`config.mk`:
```
export PLATFORM = asap7
export DESIGN_NAME = config_frame_sequencer
export DESIGN_NICKNAME = d
export VERILOG_FILES = /design/src/rtl/config_frame_sequencer.sv
export SDC_FILE = /design/constraint.sdc
export NUM_CORES = 1
export LEC_CHECK = 0
export ABC_AREA = 1
export BUFFER_PORTS_ARGS = -buffer_cell BUFx2_ASAP7_75t_R
export CAP_MARGIN = 25
export CORE_MARGIN = 3
export CORE_UTILIZATION = 55
export CORNER = BC
export DETAILED_ROUTE_END_ITERATION = 10
export PLACE_DENSITY = 0.82
export SLEW_MARGIN = 30
export SYNTH_ARGS = -nofsm -noshare
export SYNTH_HDL_FRONTEND = slang
export SYNTH_SLANG_ARGS = --single-unit
```
`constraint.sdc`:
```
# times in ps, capacitances in fF
create_clock -name CLK -period 200 [get_ports CLK]
set_input_delay 0 -clock CLK [delete_from_list [all_inputs] [get_ports CLK]]
set_output_delay 0 -clock CLK [all_outputs]
set_load 5 [all_outputs]
```
`src/rtl/config_frame_sequencer.sv`:
```
// Bitstream sequencer: hunts for the sync word, then turns address/row words into
// frame-register writes followed by a one-cycle LongFrameStrobe commit.
module config_frame_sequencer #(
    parameter int unsigned NumberOfRows     = 8,
    parameter int unsigned FrameBitsPerRow  = 32,
    parameter int unsigned MaxFramesPerCol  = 20,
    parameter int unsigned FrameSelectWidth = 5,
    parameter int unsigned RowSelectWidth   = 5,
    parameter int unsigned desync_flag      = 20,
    parameter logic [FrameBitsPerRow-1:0] SyncWord = 32'hFAB0FAB1
) (
    input  logic                       CLK,
    input  logic                       resetn,
    input  logic                       in_valid,
    output logic                       in_ready,
    input  logic [FrameBitsPerRow-1:0] in_data,
    output logic [FrameBitsPerRow-1:0] ConfigWriteData,
    output logic                       ConfigWriteStrobe,
    output logic [RowSelectWidth-1:0]  RowSelect,
    output logic [FrameBitsPerRow-1:0] FrameAddressRegister,
    output logic                       LongFrameStrobe,
    output logic                       Active,
    output logic [15:0]                FrameCount
);

    // The column and one-hot frame fields must both fit in an address word.
    if ((2 ** RowSelectWidth) <= NumberOfRows ||
        (MaxFramesPerCol + FrameSelectWidth) > FrameBitsPerRow) begin : gBadParams
        $error("config_frame_sequencer: inconsistent row/frame field widths");
    end

    typedef enum logic [1:0] {
        Hunt,
        Addr,
        Data,
        Strobe
    } seqState_t;

    localparam logic [RowSelectWidth-1:0]   LastRow    = RowSelectWidth'(NumberOfRows);
    localparam logic [FrameSelectWidth-1:0] DesyncCode = FrameSelectWidth'(desync_flag);

    seqState_t                   state;
    logic [RowSelectWidth-1:0]   rowCount;
    logic                        accept;
    logic [FrameSelectWidth-1:0] columnField;

    assign accept      = in_valid && in_ready;
    assign columnField = in_data[FrameBitsPerRow-1 -: FrameSelectWidth];

    always_ff @(posedge CLK) begin
        if (!resetn) begin
            state                <= Hunt;
            rowCount             <= '0;
            in_ready             <= 1'b1;
            ConfigWriteData      <= '0;
            ConfigWriteStrobe    <= 1'b0;
            RowSelect            <= '0;
            FrameAddressRegister <= '0;
            LongFrameStrobe      <= 1'b0;
            Active               <= 1'b0;
            FrameCount           <= '0;
        end else begin
            ConfigWriteStrobe <= 1'b0;
            RowSelect         <= '0;
            LongFrameStrobe   <= 1'b0;
            case (state)
                Hunt: begin
                    if (accept && in_data == SyncWord) begin
                        state  <= Addr;
                        Active <= 1'b1;
                    end
                end
                Addr: begin
                    if (accept) begin
                        if (columnField == DesyncCode) begin
                            state  <= Hunt;
                            Active <= 1'b0;
                        end else begin
                            FrameAddressRegister <= in_data;
                            rowCount             <= RowSelectWidth'(1);
                            state                <= Data;
                        end
                    end
                end
                Data: begin
                    if (accept) begin
                        ConfigWriteData   <= in_data;
                        RowSelect         <= rowCount;
                        ConfigWriteStrobe <= 1'b1;
                        rowCount          <= rowCount + RowSelectWidth'(1);
                        // Drop ready now so the commit cycle cannot swallow a word.
                        if (rowCount == LastRow) begin
                            state    <= Strobe;
                            in_ready <= 1'b0;
                        end
                    end
                end
                Strobe: begin
                    LongFrameStrobe <= 1'b1;
                    FrameCount      <= FrameCount + 16'd1;
                    in_ready        <= 1'b1;
                    state           <= Addr;
                end
                default: state <= Hunt;
            endcase
        end
    end

endmodule

```
`asap7_excerpts/config.mk`:
```
# Excerpt of asap7/config.mk
# The design's config.mk overrides what is set with ?=.
export DONT_USE_CELLS          = *x1p*_ASAP7* *xp*_ASAP7*
export DONT_USE_CELLS          += SDF* ICG*
export MIN_ROUTING_LAYER       ?= M2
export MIN_CLK_ROUTING_LAYER   ?= M4
export MAX_ROUTING_LAYER       ?= M7
```
`asap7_excerpts/tech.lef`:
```
# Excerpt of asap7/lef/asap7_tech_1x_201209.lef
LAYER M2
  TYPE ROUTING ;
  DIRECTION HORIZONTAL ;
  WIDTH 0.018 ;
  PITCH 0.045 0.036 ;
END M2
LAYER M3
  TYPE ROUTING ;
  DIRECTION VERTICAL ;
  PITCH 0.036 ;
  WIDTH 0.018 ;
END M3
LAYER M4
  TYPE ROUTING ;
  DIRECTION HORIZONTAL ;
  PITCH 0.048 ;
  WIDTH 0.024 ;
END M4
LAYER M5
  TYPE ROUTING ;
  DIRECTION VERTICAL ;
  PITCH 0.048 ;
  WIDTH 0.024 ;
END M5
LAYER M6
  TYPE ROUTING ;
  DIRECTION HORIZONTAL ;
  PITCH 0.064 ;
  WIDTH 0.032 ;
END M6
LAYER M7
  TYPE ROUTING ;
  DIRECTION VERTICAL ;
  PITCH 0.064 ;
  WIDTH 0.032 ;
  TYPE ROUTING ;
  DIRECTION VERTICAL ;
END M7
# Excerpt of asap7/lef/asap7sc7p5t_28_R_1x_220121a.lef
SITE asap7sc7p5t
  CLASS CORE ;
  SIZE 0.054 BY 0.270 ;
END asap7sc7p5t
```
`asap7_excerpts/setRC.tcl`:
```
# Excerpt of asap7/setRC.tcl
# Resistance in kohm and capacitance in fF, per um of wire. Final timing uses extracted values instead.
set_layer_rc -layer M2 -resistance 4.62311E-02 -capacitance 1.84542E-01
set_layer_rc -layer M3 -resistance 3.63251E-02 -capacitance 1.53955E-01
set_layer_rc -layer M4 -resistance 2.03083E-02 -capacitance 1.89434E-01
set_layer_rc -layer M5 -resistance 1.93005E-02 -capacitance 1.71593E-01
set_layer_rc -layer M6 -resistance 1.18619E-02 -capacitance 1.76146E-01
set_layer_rc -layer M7 -resistance 1.25311E-02 -capacitance 1.47030E-01
set_wire_rc -signal -resistance 3.23151E-02 -capacitance 1.73323E-01
set_wire_rc -clock -resistance 5.13971E-02 -capacitance 1.44549E-01
```
`asap7_excerpts/cells.lib`:
```
/* Parts of the Liberty data used for synthesis and timing (excerpt, values as in the source). It
   holds, for a selection of cell families, the type with the most total area after synthesis of the
   first run. Some cells of the worst setup path after layout of the first run are included. Some of
   that path's arcs have their delay table, with only the index points near the path's slews and
   loads. Of an arc's conditions, only those that set its delay on the path are kept. All files have
   the units and conditions of the first. Everything else is left out. */
/* asap7/lib/NLDM/asap7sc7p5t_INVBUF_RVT_FF_nldm_220122.lib.gz */
library (asap7sc7p5t_INVBUF_RVT_FF_nldm_211120) {
  delay_model : table_lookup;
  capacitive_load_unit (1,ff);
  leakage_power_unit : "1pW";
  time_unit : "1ps";
  voltage_unit : "1V";
  nom_temperature : 0;
  nom_voltage : 0.77;
  operating_conditions (PVT_0P77V_0C) {
    process : 1;
    temperature : 0;
    voltage : 0.77;
  }
  lu_table_template (delay_template_7x7_x1) {
    variable_1 : input_net_transition;
    variable_2 : total_output_net_capacitance;
  }
  cell (BUFx2_ASAP7_75t_R) {
    area : 0.0729;
    pin (Y) {
      direction : output;
      function : "A";
      max_capacitance : 92.16;
      timing () {
        related_pin : "A";
        timing_sense : positive_unate;
        timing_type : combinational;
        cell_rise (delay_template_7x7_x1) {
          index_1 ("5, 10");
          index_2 ("1.44, 2.88");
          values ( \
            "12.833, 15.1458", \
            "14.375, 16.6819" \
          );
        }
      }
    }
    pin (A) {
      direction : input;
      capacitance : 0.577042;
      rise_capacitance : 0.577042;
      fall_capacitance : 0.576706;
    }
  }
  cell (INVx3_ASAP7_75t_R) {
    area : 0.0729;
    pin (Y) {
      direction : output;
      function : "!A";
      max_capacitance : 92.16;
      timing () {
        related_pin : "A";
        timing_sense : negative_unate;
        timing_type : combinational;
        cell_fall (delay_template_7x7_x1) {
          index_1 ("10, 20, 40");
          index_2 ("1.44, 2.88");
          values ( \
            "4.88319, 6.47355", \
            "6.05869, 8.23703", \
            "7.5174, 10.3766" \
          );
        }
      }
    }
    pin (A) {
      direction : input;
      capacitance : 1.95945;
      rise_capacitance : 1.95867;
      fall_capacitance : 1.95945;
    }
  }
}
/* asap7/lib/NLDM/asap7sc7p5t_OA_RVT_FF_nldm_211120.lib.gz */
library (asap7sc7p5t_OA_RVT_FF_nldm_211120) {
  lu_table_template (delay_template_7x7_x1) {
    variable_1 : input_net_transition;
    variable_2 : total_output_net_capacitance;
  }
  cell (OA21x2_ASAP7_75t_R) {
    area : 0.10206;
    leakage_power () {
      value : 118.393;
    }
    pin (Y) {
      direction : output;
      function : "(A1 * B) + (A2 * B)";
      max_capacitance : 92.16;
    }
    pin (A1) {
      direction : input;
      capacitance : 0.618357;
      rise_capacitance : 0.61012;
      fall_capacitance : 0.618357;
    }
    pin (A2) {
      direction : input;
      capacitance : 0.64849;
      rise_capacitance : 0.64849;
      fall_capacitance : 0.648421;
    }
    pin (B) {
      direction : input;
      capacitance : 0.636321;
      rise_capacitance : 0.636321;
      fall_capacitance : 0.629252;
    }
  }
  cell (OAI21x1_ASAP7_75t_R) {
    area : 0.11664;
    pin (Y) {
      direction : output;
      function : "(!A1 * !A2) + (!B)";
      max_capacitance : 46.08;
      timing () {
        related_pin : "B";
        timing_sense : negative_unate;
        timing_type : combinational;
        when : "(!A1 * A2)";
        cell_fall (delay_template_7x7_x1) {
          index_1 ("20, 40");
          index_2 ("2.88, 5.76, 11.52");
          values ( \
            "15.2334, 21.1872, 32.652", \
            "19.3571, 26.8192, 38.8282" \
          );
        }
      }
    }
    pin (A1) {
      direction : input;
      capacitance : 1.23921;
      rise_capacitance : 1.23921;
      fall_capacitance : 1.22492;
    }
    pin (A2) {
      direction : input;
      capacitance : 1.07892;
      rise_capacitance : 1.07761;
      fall_capacitance : 1.07892;
    }
    pin (B) {
      direction : input;
      capacitance : 1.37889;
      rise_capacitance : 1.37827;
      fall_capacitance : 1.37889;
    }
  }
}
/* asap7/lib/NLDM/asap7sc7p5t_SIMPLE_RVT_FF_nldm_211120.lib.gz */
library (asap7sc7p5t_SIMPLE_RVT_FF_nldm_250407) {
  lu_table_template (delay_template_7x7) {
    variable_1 : input_net_transition;
    variable_2 : total_output_net_capacitance;
  }
  cell (AND2x2_ASAP7_75t_R) {
    area : 0.08748;
    pin (Y) {
      direction : output;
      function : "(A * B)";
      max_capacitance : 92.16;
      timing () {
        related_pin : "A";
        timing_sense : positive_unate;
        timing_type : combinational;
        cell_rise (delay_template_7x7) {
          index_1 ("10, 20, 40");
          index_2 ("1.44, 2.88");
          values ( \
            "15.6383, 18.1461", \
            "17.3846, 19.9057", \
            "19.8962, 22.4671" \
          );
        }
      }
    }
    pin (A) {
      direction : input;
      capacitance : 0.565527;
      rise_capacitance : 0.565527;
      fall_capacitance : 0.554236;
    }
    pin (B) {
      direction : input;
      capacitance : 0.577011;
      rise_capacitance : 0.576139;
      fall_capacitance : 0.577011;
    }
  }
  cell (NOR2x1_ASAP7_75t_R) {
    area : 0.08748;
    cell_leakage_power : 45.8729;
    leakage_power () {
      value : 45.8729;
    }
    pin (Y) {
      direction : output;
      function : "(!A * !B)";
      max_capacitance : 46.08;
    }
    pin (A) {
      direction : input;
      capacitance : 1.08944;
      rise_capacitance : 1.05275;
      fall_capacitance : 1.08944;
    }
    pin (B) {
      direction : input;
      capacitance : 1.10419;
      rise_capacitance : 1.10419;
      fall_capacitance : 1.10223;
    }
  }
}
/* asap7/lib/NLDM/asap7sc7p5t_SEQ_RVT_FF_nldm_220123.lib */
library (asap7sc7p5t_SEQ_RVT_FF_nldm_220123) {
  lu_table_template (delay_template_7x7) {
    variable_1 : input_net_transition;
    variable_2 : total_output_net_capacitance;
  }
  cell (DFFHQNx1_ASAP7_75t_R) {
    area : 0.2916;
    leakage_power () {
      value : 150.698;
    }
    pin (QN) {
      direction : output;
      function : "IQN";
      max_capacitance : 46.08;
      timing () {
        related_pin : "CLK";
        timing_sense : non_unate;
        timing_type : rising_edge;
        cell_rise (delay_template_7x7) {
          index_1 ("10, 20");
          index_2 ("2.88, 5.76");
          values ( \
            "44.0722, 53.2093", \
            "46.6707, 55.7888" \
          );
        }
      }
    }
    pin (CLK) {
      direction : input;
      capacitance : 0.52201;
      rise_capacitance : 0.517449;
      fall_capacitance : 0.52201;
    }
    pin (D) {
      direction : input;
      capacitance : 0.62135;
      rise_capacitance : 0.62135;
      fall_capacitance : 0.619256;
    }
    ff (IQN,IQNN) {
      clocked_on : "CLK";
      next_state : "!D";
    }
  }
}
```
### Cells and area after synthesis of the first run, for the excerpt's cell types

Instances and area
* DFFHQNx1: number 96, area 27.994 um2
* OA21x2: number 96, area 9.798 um2
* NOR2x1: number 69, area 6.036 um2
* AND2x2: number 36, area 3.149 um2
* BUFx2: number 18, area 1.312 um2
* OAI21x1: number 6, area 0.700 um2
* INVx3: number 1, area 0.073 um2
* other types (17): number 222, area 16.198 um2
* total: number 544, area 65.260 um2

### Cell delays on the worst setup path of the routed design of the first run

Loads are pin plus wire capacitance. Wire resistance can move a delay away from a plain table lookup.

* path type: reg2reg
* clock arrival at the launching flip-flop: 47.5 ps

Arcs
* DFFHQNx1: timing arc CLK -> QN, edge in and out rise -> rise, wire delay to the input 0.0 ps, input slew 19.3 ps, fanout 4, load 5.13 fF, arc delay 53.4 ps
* INVx3: timing arc A -> Y, edge in and out rise -> fall, wire delay to the input 0.4 ps, input slew 39.9 ps, fanout 2, load 1.87 fF, arc delay 8.3 ps
* NOR2x1: timing arc B -> Y, edge in and out fall -> rise, wire delay to the input 0.1 ps, input slew 10.9 ps, fanout 3, load 3.39 fF, arc delay 14.7 ps
* OAI21x1: timing arc B -> Y, edge in and out rise -> fall, wire delay to the input 0.4 ps, input slew 25.5 ps, fanout 3, load 4.84 fF, arc delay 20.4 ps
* NOR2x2: timing arc B -> Y, edge in and out fall -> rise, wire delay to the input 0.6 ps, input slew 29.5 ps, fanout 6, load 6.64 fF, arc delay 19.7 ps
* BUFx6f: timing arc A -> Y, edge in and out rise -> rise, wire delay to the input 0.8 ps, input slew 27.9 ps, fanout 22, load 20.64 fF, arc delay 24.2 ps
* AND2x2: timing arc A -> Y, edge in and out rise -> rise, wire delay to the input 2.3 ps, input slew 27.5 ps, fanout 1, load 0.63 fF, arc delay 16.9 ps
* OA21x2: timing arc A1 -> Y, edge in and out rise -> rise, wire delay to the input 0.0 ps, input slew 6.4 ps, fanout 1, load 0.62 fF, arc delay 14.7 ps
* BUFx2: timing arc A -> Y, edge in and out rise -> rise, wire delay to the input 0.0 ps, input slew 7.2 ps, fanout 1, load 0.73 fF, arc delay 12.4 ps

* arrival: 237.0 ps
* required time: 240.8 ps
* slack: 3.8 ps

==> reports/metrics.cfg, run 1 <==
[global_routing]
grt_pass1_vias = 5119
gr-total-overflow = 0
grtUsageTotal_pct = 7.20
grt_pass1_wl_um = 2620
grt_max_degree = 40

[synthesis]
ys_warn_count = 1
yosys.area.top_type = DFFHQNx1
synth_fp_nets = 579
ys_ff_latch = 96
synthCells = 544
avgSynthCellArea_um2 = 0.120
synth-seq-area-share_pct = 42.9
ys.flop_type = DFFHQNx1
syn-cell-area_um2 = 65.3
ys_async_sr_fraction_pct = 0
synth.area.top_cells = DFFHQNx1 (43%), OA21x2 (15%), NOR2x1 (9.2%), INVx1 (7.8%), NAND2x1 (5.6%)
synth_top_cell_area_share_pct = 42.9
ys_types = 24

[die]
placementRows = 39
dieHeight_um = 16.9
num_io_pins = 124
die_area_um2 = 285
core_area_um2 = 114
initial_core_util_pct = 57.1
die_x_um = 16.9

[critical_path]
arrival_ps = 237
start_kind = register
max_stage_delay_ps = 53
end_kind = register
path_max_fanout = 22
reg2reg_depth = 8
cp.depth = 8
crit_buf_inv = 3
required_ps = 241
critPathKind = reg2reg
crit_family = flip-flops
crit_path_cell_trace = INVx3 -> NOR2x1 -> OAI21x1 -> NOR2x2 -> BUFx6f -> AND2x2 -> OA21x2 -> BUFx2
slowest_stage = DFFHQNx1

[sta]
max_slew_margin_pct = 57.0
rsz0062_at_grt = no
slew_viol_final = 0
fin_hold_ws_ps = 3.85
period_minus_slack_ps = 196
tightest_slew_ps = 138
hold_violations = 0
fin_skew_ps = 3.26
setup_tns_ps = 0
final.setup.worst_slack_ps = 3.80
setup_viol = 0
finalCritPeriodShare_pct = 98.1
fmax_mhz = 5100

[drt]
via_per_inst = 6.04
wl_per_cell_um = 2.00
vias = 5196
detail-route-antenna-nets = 0
drt_iter0_drc = 78
dr_wl_m3_um = 807
wirelength_um = 1720
drc = 0
drt_pass1_iterations = 4
m2Wirelength_um = 556
dr_wl_m4_um = 263

[finish]
seqCellArea_um2 = 28.0
stdcell_area_um2 = 85.5
fillerInstances = 580
num_antenna_cells = 0
multiInputGateArea_um2 = 29.7
area_growth_pct = 31.1
drive_above_1_share_pct = 51.9
fin_nets = 814

[clock_network]
clock_latency_ps = 48
clk_path_buf_depth = 2
cts_tree = built
postCtsSetupBuffers = 0
numCtsBuffers = 9
cts_sinks = 96
h-tree-depth = 3
clkSlewWorstSetupHoldPaths_ps = 19
clockRootBuffer = BUFx4

[placed_design]
port_buffers = 123
placed_cell_area_um2 = 76.0
gp_congestion = 0.541
dp_hpwl_um = 1220
pre_cts_ws_ps = 10.9

[outcome]
status = finished, final reports clean

[flow_run]
max-cap-violations = 0

[min_path]
holdPathStages = 5
hp-class = in2reg

[pwr]
leakagePower_nw = 58.2
powerDensity_mw_per_mm2 = 14200
ir_drop_uv = 9460

## kinds of logic (layout without fill, tap and decap cells)
logic type	after synthesis	in the layout	synth area share, %
compound gates	131	131	21.6
buf+inv	145	383	11.8
flops	96	96	42.9
simple gates	172	172	23.7
## through the flow
step	utilization [%]	total power, mW	std cells
floorplan	-	0.779	544
global placement	66.5	0.807	737
detailed placement	66.5	0.807	737
CTS	74.8	1.21	860
global route	74.8	1.24	860
finish	74.8	1.21	860
## report_power, final
part	internal [mW]	leakage (nW)	switching, mW
clock network	0.173	1.13	0.225
registers	0.719	15.9	0.0000000000693
logic	0.0453	41.2	0.0494
total	0.936	58.2	0.275
## layer usage
layer | global-route usage (%) | part of all wire [%]
M6 | 0 | 0
M3 | 14.6 | 47
M7 | 0 | 0
M2 | 13.0 | 32
M5 | 2.64 | 5.4
M4 | 4.97 | 15
## timing repair
item                                   CTS  global route
hold buffers                           109             0
resized for setup                        0             3
endpoints found under the hold margin   68             0
setup endpoints to repair                0            28
## sequential cells by signal (all words and copies together) (netlist names)
name	count
ConfigWriteStrobe	1
ConfigWriteData	32
in_ready	1
Active	1
RowSelect	5
FrameAddressRegister	32
FrameCount	16
LongFrameStrobe	1
rowCount	5
state	2
## tightest hold or removal path, cell delays in order
cell and delay [ps]:
BUFx2 11, BUFx2 13, BUFx2 13, OA21x2 15, BUFx2 12
## final timing paths
check	endpoint	slack (ps)	from
hold reg to reg	rowCount[1]	42	rowCount[1]
setup reg to reg	FrameAddressRegister[4]	4	state[1]
setup / recovery	FrameAddressRegister[4]	4	state[1]
hold / removal	ConfigWriteData[17]	4	in_data[17]
## final cells by class
type / instances / area share (%)
clock buffer: 14 / 1.74
timing repair buffer: 248 / 21.8
tap: 78 / 2.66
inverter: 121 / 6.31
multi-input combinational: 303 / 34.7
sequential: 96 / 32.7
## cells in the mapped netlist (5+ instances only)
library cell	n
INVx1	116
DFFHQNx1	96
OA21x2	96
NOR2x1	69
NAND2x1	42
AND2x2	36
BUFx2	18
AND3x1	16
AOI21x1	11
AO21x1	9
AOI211x1	8
OAI21x1	6
BUFx6f	5
## cell usage in the layout (no fill, tap or decap)
| master | synthesis | routed |
|---|---|---|
| AND2x2 | 36 | 35 |
| AND2x4 | 0 | 1 |
| AND3x1 | 16 | 16 |
| AND4x1 | 1 | 1 |
| AO21x1 | 9 | 9 |
| AOI211x1 | 8 | 8 |
| AOI21x1 | 11 | 11 |
| BUFx12 | 0 | 1 |
| BUFx2 | 18 | 235 |
| BUFx3 | 0 | 10 |
| BUFx4 | 0 | 9 |
| BUFx4f | 0 | 1 |
| BUFx6f | 5 | 6 |
| DFFHQNx1 | 96 | 95 |
| DFFHQNx2 | 0 | 1 |
| INVx1 | 116 | 115 |
| INVx2 | 4 | 5 |
| INVx3 | 1 | 1 |
| NAND2x1 | 42 | 42 |
| NAND3x1 | 2 | 2 |
| NOR2x1 | 69 | 68 |
| NOR2x2 | 1 | 2 |
| NOR3x2 | 1 | 1 |
| OA211x2 | 1 | 1 |
| OA21x2 | 96 | 96 |
| OAI21x1 | 6 | 6 |
| OR2x2 | 1 | 1 |
| OR3x1 | 1 | 1 |
| OR4x1 | 2 | 2 |
(Power assumes the default switching activity.)
==> run 2, diff against run 1 <==
--- a/config.mk
+++ b/config.mk
@@ -13,7 +13,6 @@
 export CORNER = BC
 export DETAILED_ROUTE_END_ITERATION = 10
 export PLACE_DENSITY = 0.82
-export SLEW_MARGIN = 30
 export SYNTH_ARGS = -nofsm -noshare
 export SYNTH_HDL_FRONTEND = slang
 export SYNTH_SLANG_ARGS = --single-unit
==> constraint.sdc (replaced) <==
# times in ps, capacitances in fF
create_clock -name CLK -period 200 [get_ports CLK]
set_input_delay 10 -clock CLK [delete_from_list [all_inputs] [get_ports CLK]]
set_output_delay 10 -clock CLK [all_outputs]
set_load 5 [all_outputs]
==> run 2 against run 1 <==
Effect of this change: count of clock-buffer cells in the layout unchanged; non-clock buffer count shrank 28; design area fell by 2.3%; critical endpoint is now ConfigWriteData[19]; largest cell class unchanged.
==> reports/metrics.cfg, run 2 (synthesized netlist as in run 1, its figures left out) <==
[finish]
top_regs = ConfigWriteData x32, FrameAddressRegister x32, FrameCount x16  ; unchanged
fin_nets = 786  ; was 814
num_antenna_cells = 0  ; unchanged
postLayoutCoreUtil_pct = 73.1  ; was 74.8%
final_cell_mix = BUFx2 (204), INVx1 (116), DFFHQNx1 (96), OA21x2 (96), NOR2x1 (68)  ; was BUFx2 (235), INVx1 (115), OA21x2 (96), DFFHQNx1 (95), NOR2x1 (68)
area_growth_pct = 28.0  ; was 31.1%
final_common_cell = BUFx2  ; unchanged
fillerInstances = 579  ; was 580
drive_above_1_share_pct = 49.9  ; was 51.9%

[clock_network]
clk_path_buf_depth = 2  ; unchanged
numCtsBuffers = 9  ; unchanged
clkSlewWorstSetupHoldPaths_ps = 22  ; was 19 ps
h-tree-depth = 3  ; unchanged
postCtsSetupBuffers = 0  ; unchanged
clock_latency_ps = 49  ; was 48 ps
cts_tree = built  ; unchanged
cts_sinks = 96  ; unchanged
clockRootBuffer = BUFx4  ; unchanged

[critical_path]
crit_family = buffers and inverters  ; was flip-flops
timing.rr.start = state[0]  ; was state[1]
critPathKind = reg2reg  ; unchanged
max_stage_delay_ps = 50  ; was 53 ps
slowest_stage = DFFHQNx1  ; unchanged
crit_buf_inv = 3  ; unchanged
reg2reg_depth = 6  ; was 8
cp.depth = 6  ; was 8
start_kind = register  ; unchanged
end_kind = register  ; unchanged
r2r_slack_ps = 8  ; was 4 ps
arrival_ps = 234  ; was 237 ps
crit_path_cell_trace = INVx1 -> NOR2x1 -> AND2x2 -> INVx1 -> BUFx3 -> OA21x2  ; was INVx3 -> NOR2x1 -> OAI21x1 -> NOR2x2 -> BUFx6f -> AND2x2 -> OA21x2 -> BUFx2
path_max_fanout = 24  ; was 22
rr_endpoint = ConfigWriteData[19]  ; was FrameAddressRegister[4]
cp_common_cell = INVx1
required_ps = 242  ; was 241 ps
crit_start = state[0]  ; was state[1]

[sta]
fin_skew_ps = 3.18  ; was 3.26 ps
hold_violations = 0  ; unchanged
tightest_slew_ps = 138  ; about the same
setup_viol = 0  ; unchanged
period_minus_slack_ps = 192  ; was 196 ps
fmax_mhz = 5220  ; was 5100 MHz
setup_tns_ps = 0  ; unchanged
finalCritPeriodShare_pct = 95.8  ; was 98.1%
fin_hold_ws_ps = 1.10  ; was 3.85 ps
rsz0062_at_grt = no  ; unchanged
max_slew_margin_pct = 56.9  ; was 57.0%
slew_viol_final = 0  ; unchanged

[global_routing]
gr-total-overflow = 0  ; unchanged
grt_pass1_vias = 4784  ; was 5119
grtUsageTotal_pct = 6.73  ; was 7.20%
grt_pass1_wl_um = 2450  ; was 2620 um
grt_max_degree = 40  ; unchanged

[drt]
drt_pass1_iterations = 4  ; unchanged
wl_per_cell_um = 1.97  ; was 2.00 um
wirelength_um = 1640  ; was 1720 um
drc = 0  ; unchanged
via_per_inst = 6.00  ; was 6.04
vias = 5000  ; was 5196
detail-route-antenna-nets = 0  ; unchanged
drt_iter0_drc = 79  ; was 78

[die]
num_io_pins = 124  ; unchanged
die_x_um = 16.9  ; unchanged
initial_core_util_pct = 57.1  ; unchanged
die_area_um2 = 285  ; unchanged
core_area_um2 = 114  ; unchanged
dieHeight_um = 16.9  ; unchanged
placementRows = 39  ; unchanged

[placed_design]
dp_hpwl_um = 1210  ; was 1220 um
port_buffers = 123  ; unchanged
gp_congestion = 0.545  ; was 0.541

[min_path]
hp-class = in2reg  ; unchanged
holdPathStages = 4  ; was 5
hp-start = in_data[17]  ; unchanged
worstHoldEndpoint = FrameAddressRegister[17]  ; was ConfigWriteData[17]

[pwr]
ir_drop_uv = 8010  ; was 9460 uV
leakagePower_nw = 55.9  ; was 58.2 nW
powerDensity_mw_per_mm2 = 15200  ; was 14200 mW/mm^2

[outcome]
status = finished, final reports clean  ; unchanged

[flow_run]
max-cap-violations = 0  ; unchanged

run 2: worst max path at each step:
stage,slack [ps],endpoint
global placement,13,ConfigWriteData[16]
global route,1,rowCount[1]
floorplan,13,FrameAddressRegister[14]
detailed placement,10,ConfigWriteData[16]
CTS,10,rowCount[1]
finish,8,ConfigWriteData[19]
run 2: layer usage:
| metal | track usage, % | routed length [um] | part of all wire, % | vias to the layer above |
|---|---|---|---|---|
| M1 | - | - | - | 2068 |
| M2 | 13.0 | 562 | 34 | 2559 |
| M3 | 12.3 | 729 | 44 | 295 |
| M4 | 4.81 | 237 | 14 | 78 |
| M5 | 3.18 | 111 | 6.8 | 0 |
| M6 | 0 | 0 | 0 | 0 |
| M7 | 0 | 0 | 0 | - |
run 2: report_power, final:
| part | switching (mW) | leakage (nW) | internal, mW | total [mW] |
|---|---|---|---|---|
| clock network | 0.239 | 1.45 | 0.214 | 0.453 |
| logic | 0.0494 | 38.6 | 0.0474 | 0.0968 |
| registers | 0.0000000000681 | 15.8 | 0.718 | 0.718 |
| total | 0.288 | 55.9 | 0.979 | 1.27 |
run 2: what timing repair did:
action                                  CTS  global route
hold buffers                             69            12
endpoints found under the setup margin    0             0
resized for setup                         0             0
hold endpoints to repair                 66            15
run 2: tightest hold or removal path, delay by kind of cell:
kind,cells,cell delay (ps)
buf+inv,2,25
compound gates,1,16
simple gates,1,14
run 2: metrics by stage:
stage                     instances  setup slack, ps  power [mW]  cell area [um^2]
after global routing            833             1.32        1.30              83.5
final                           833             8.34        1.27              83.5
after detailed placement        737             9.89       0.808              75.8
after global placement          737             13.3       0.808              75.8
after CTS                       821             10.4        1.26              82.7
after floorplan                 544             13.1       0.779              65.3
run 2: area by class of cell:
| cell class | count | area, um^2 | area share [%] |
|---|---|---|---|
| Timing Repair Buffer | 220 | 16.4 | 19.7 |
| Sequential cell | 96 | 28.0 | 33.5 |
| Clock buffer | 14 | 1.74 | 2.08 |
| Tap cell | 78 | 2.27 | 2.72 |
| Multi-Input combinational cell | 303 | 29.6 | 35.5 |
| Clock inverter | 1 | 0.0729 | 0.0873 |
| Inverter | 121 | 5.38 | 6.44 |
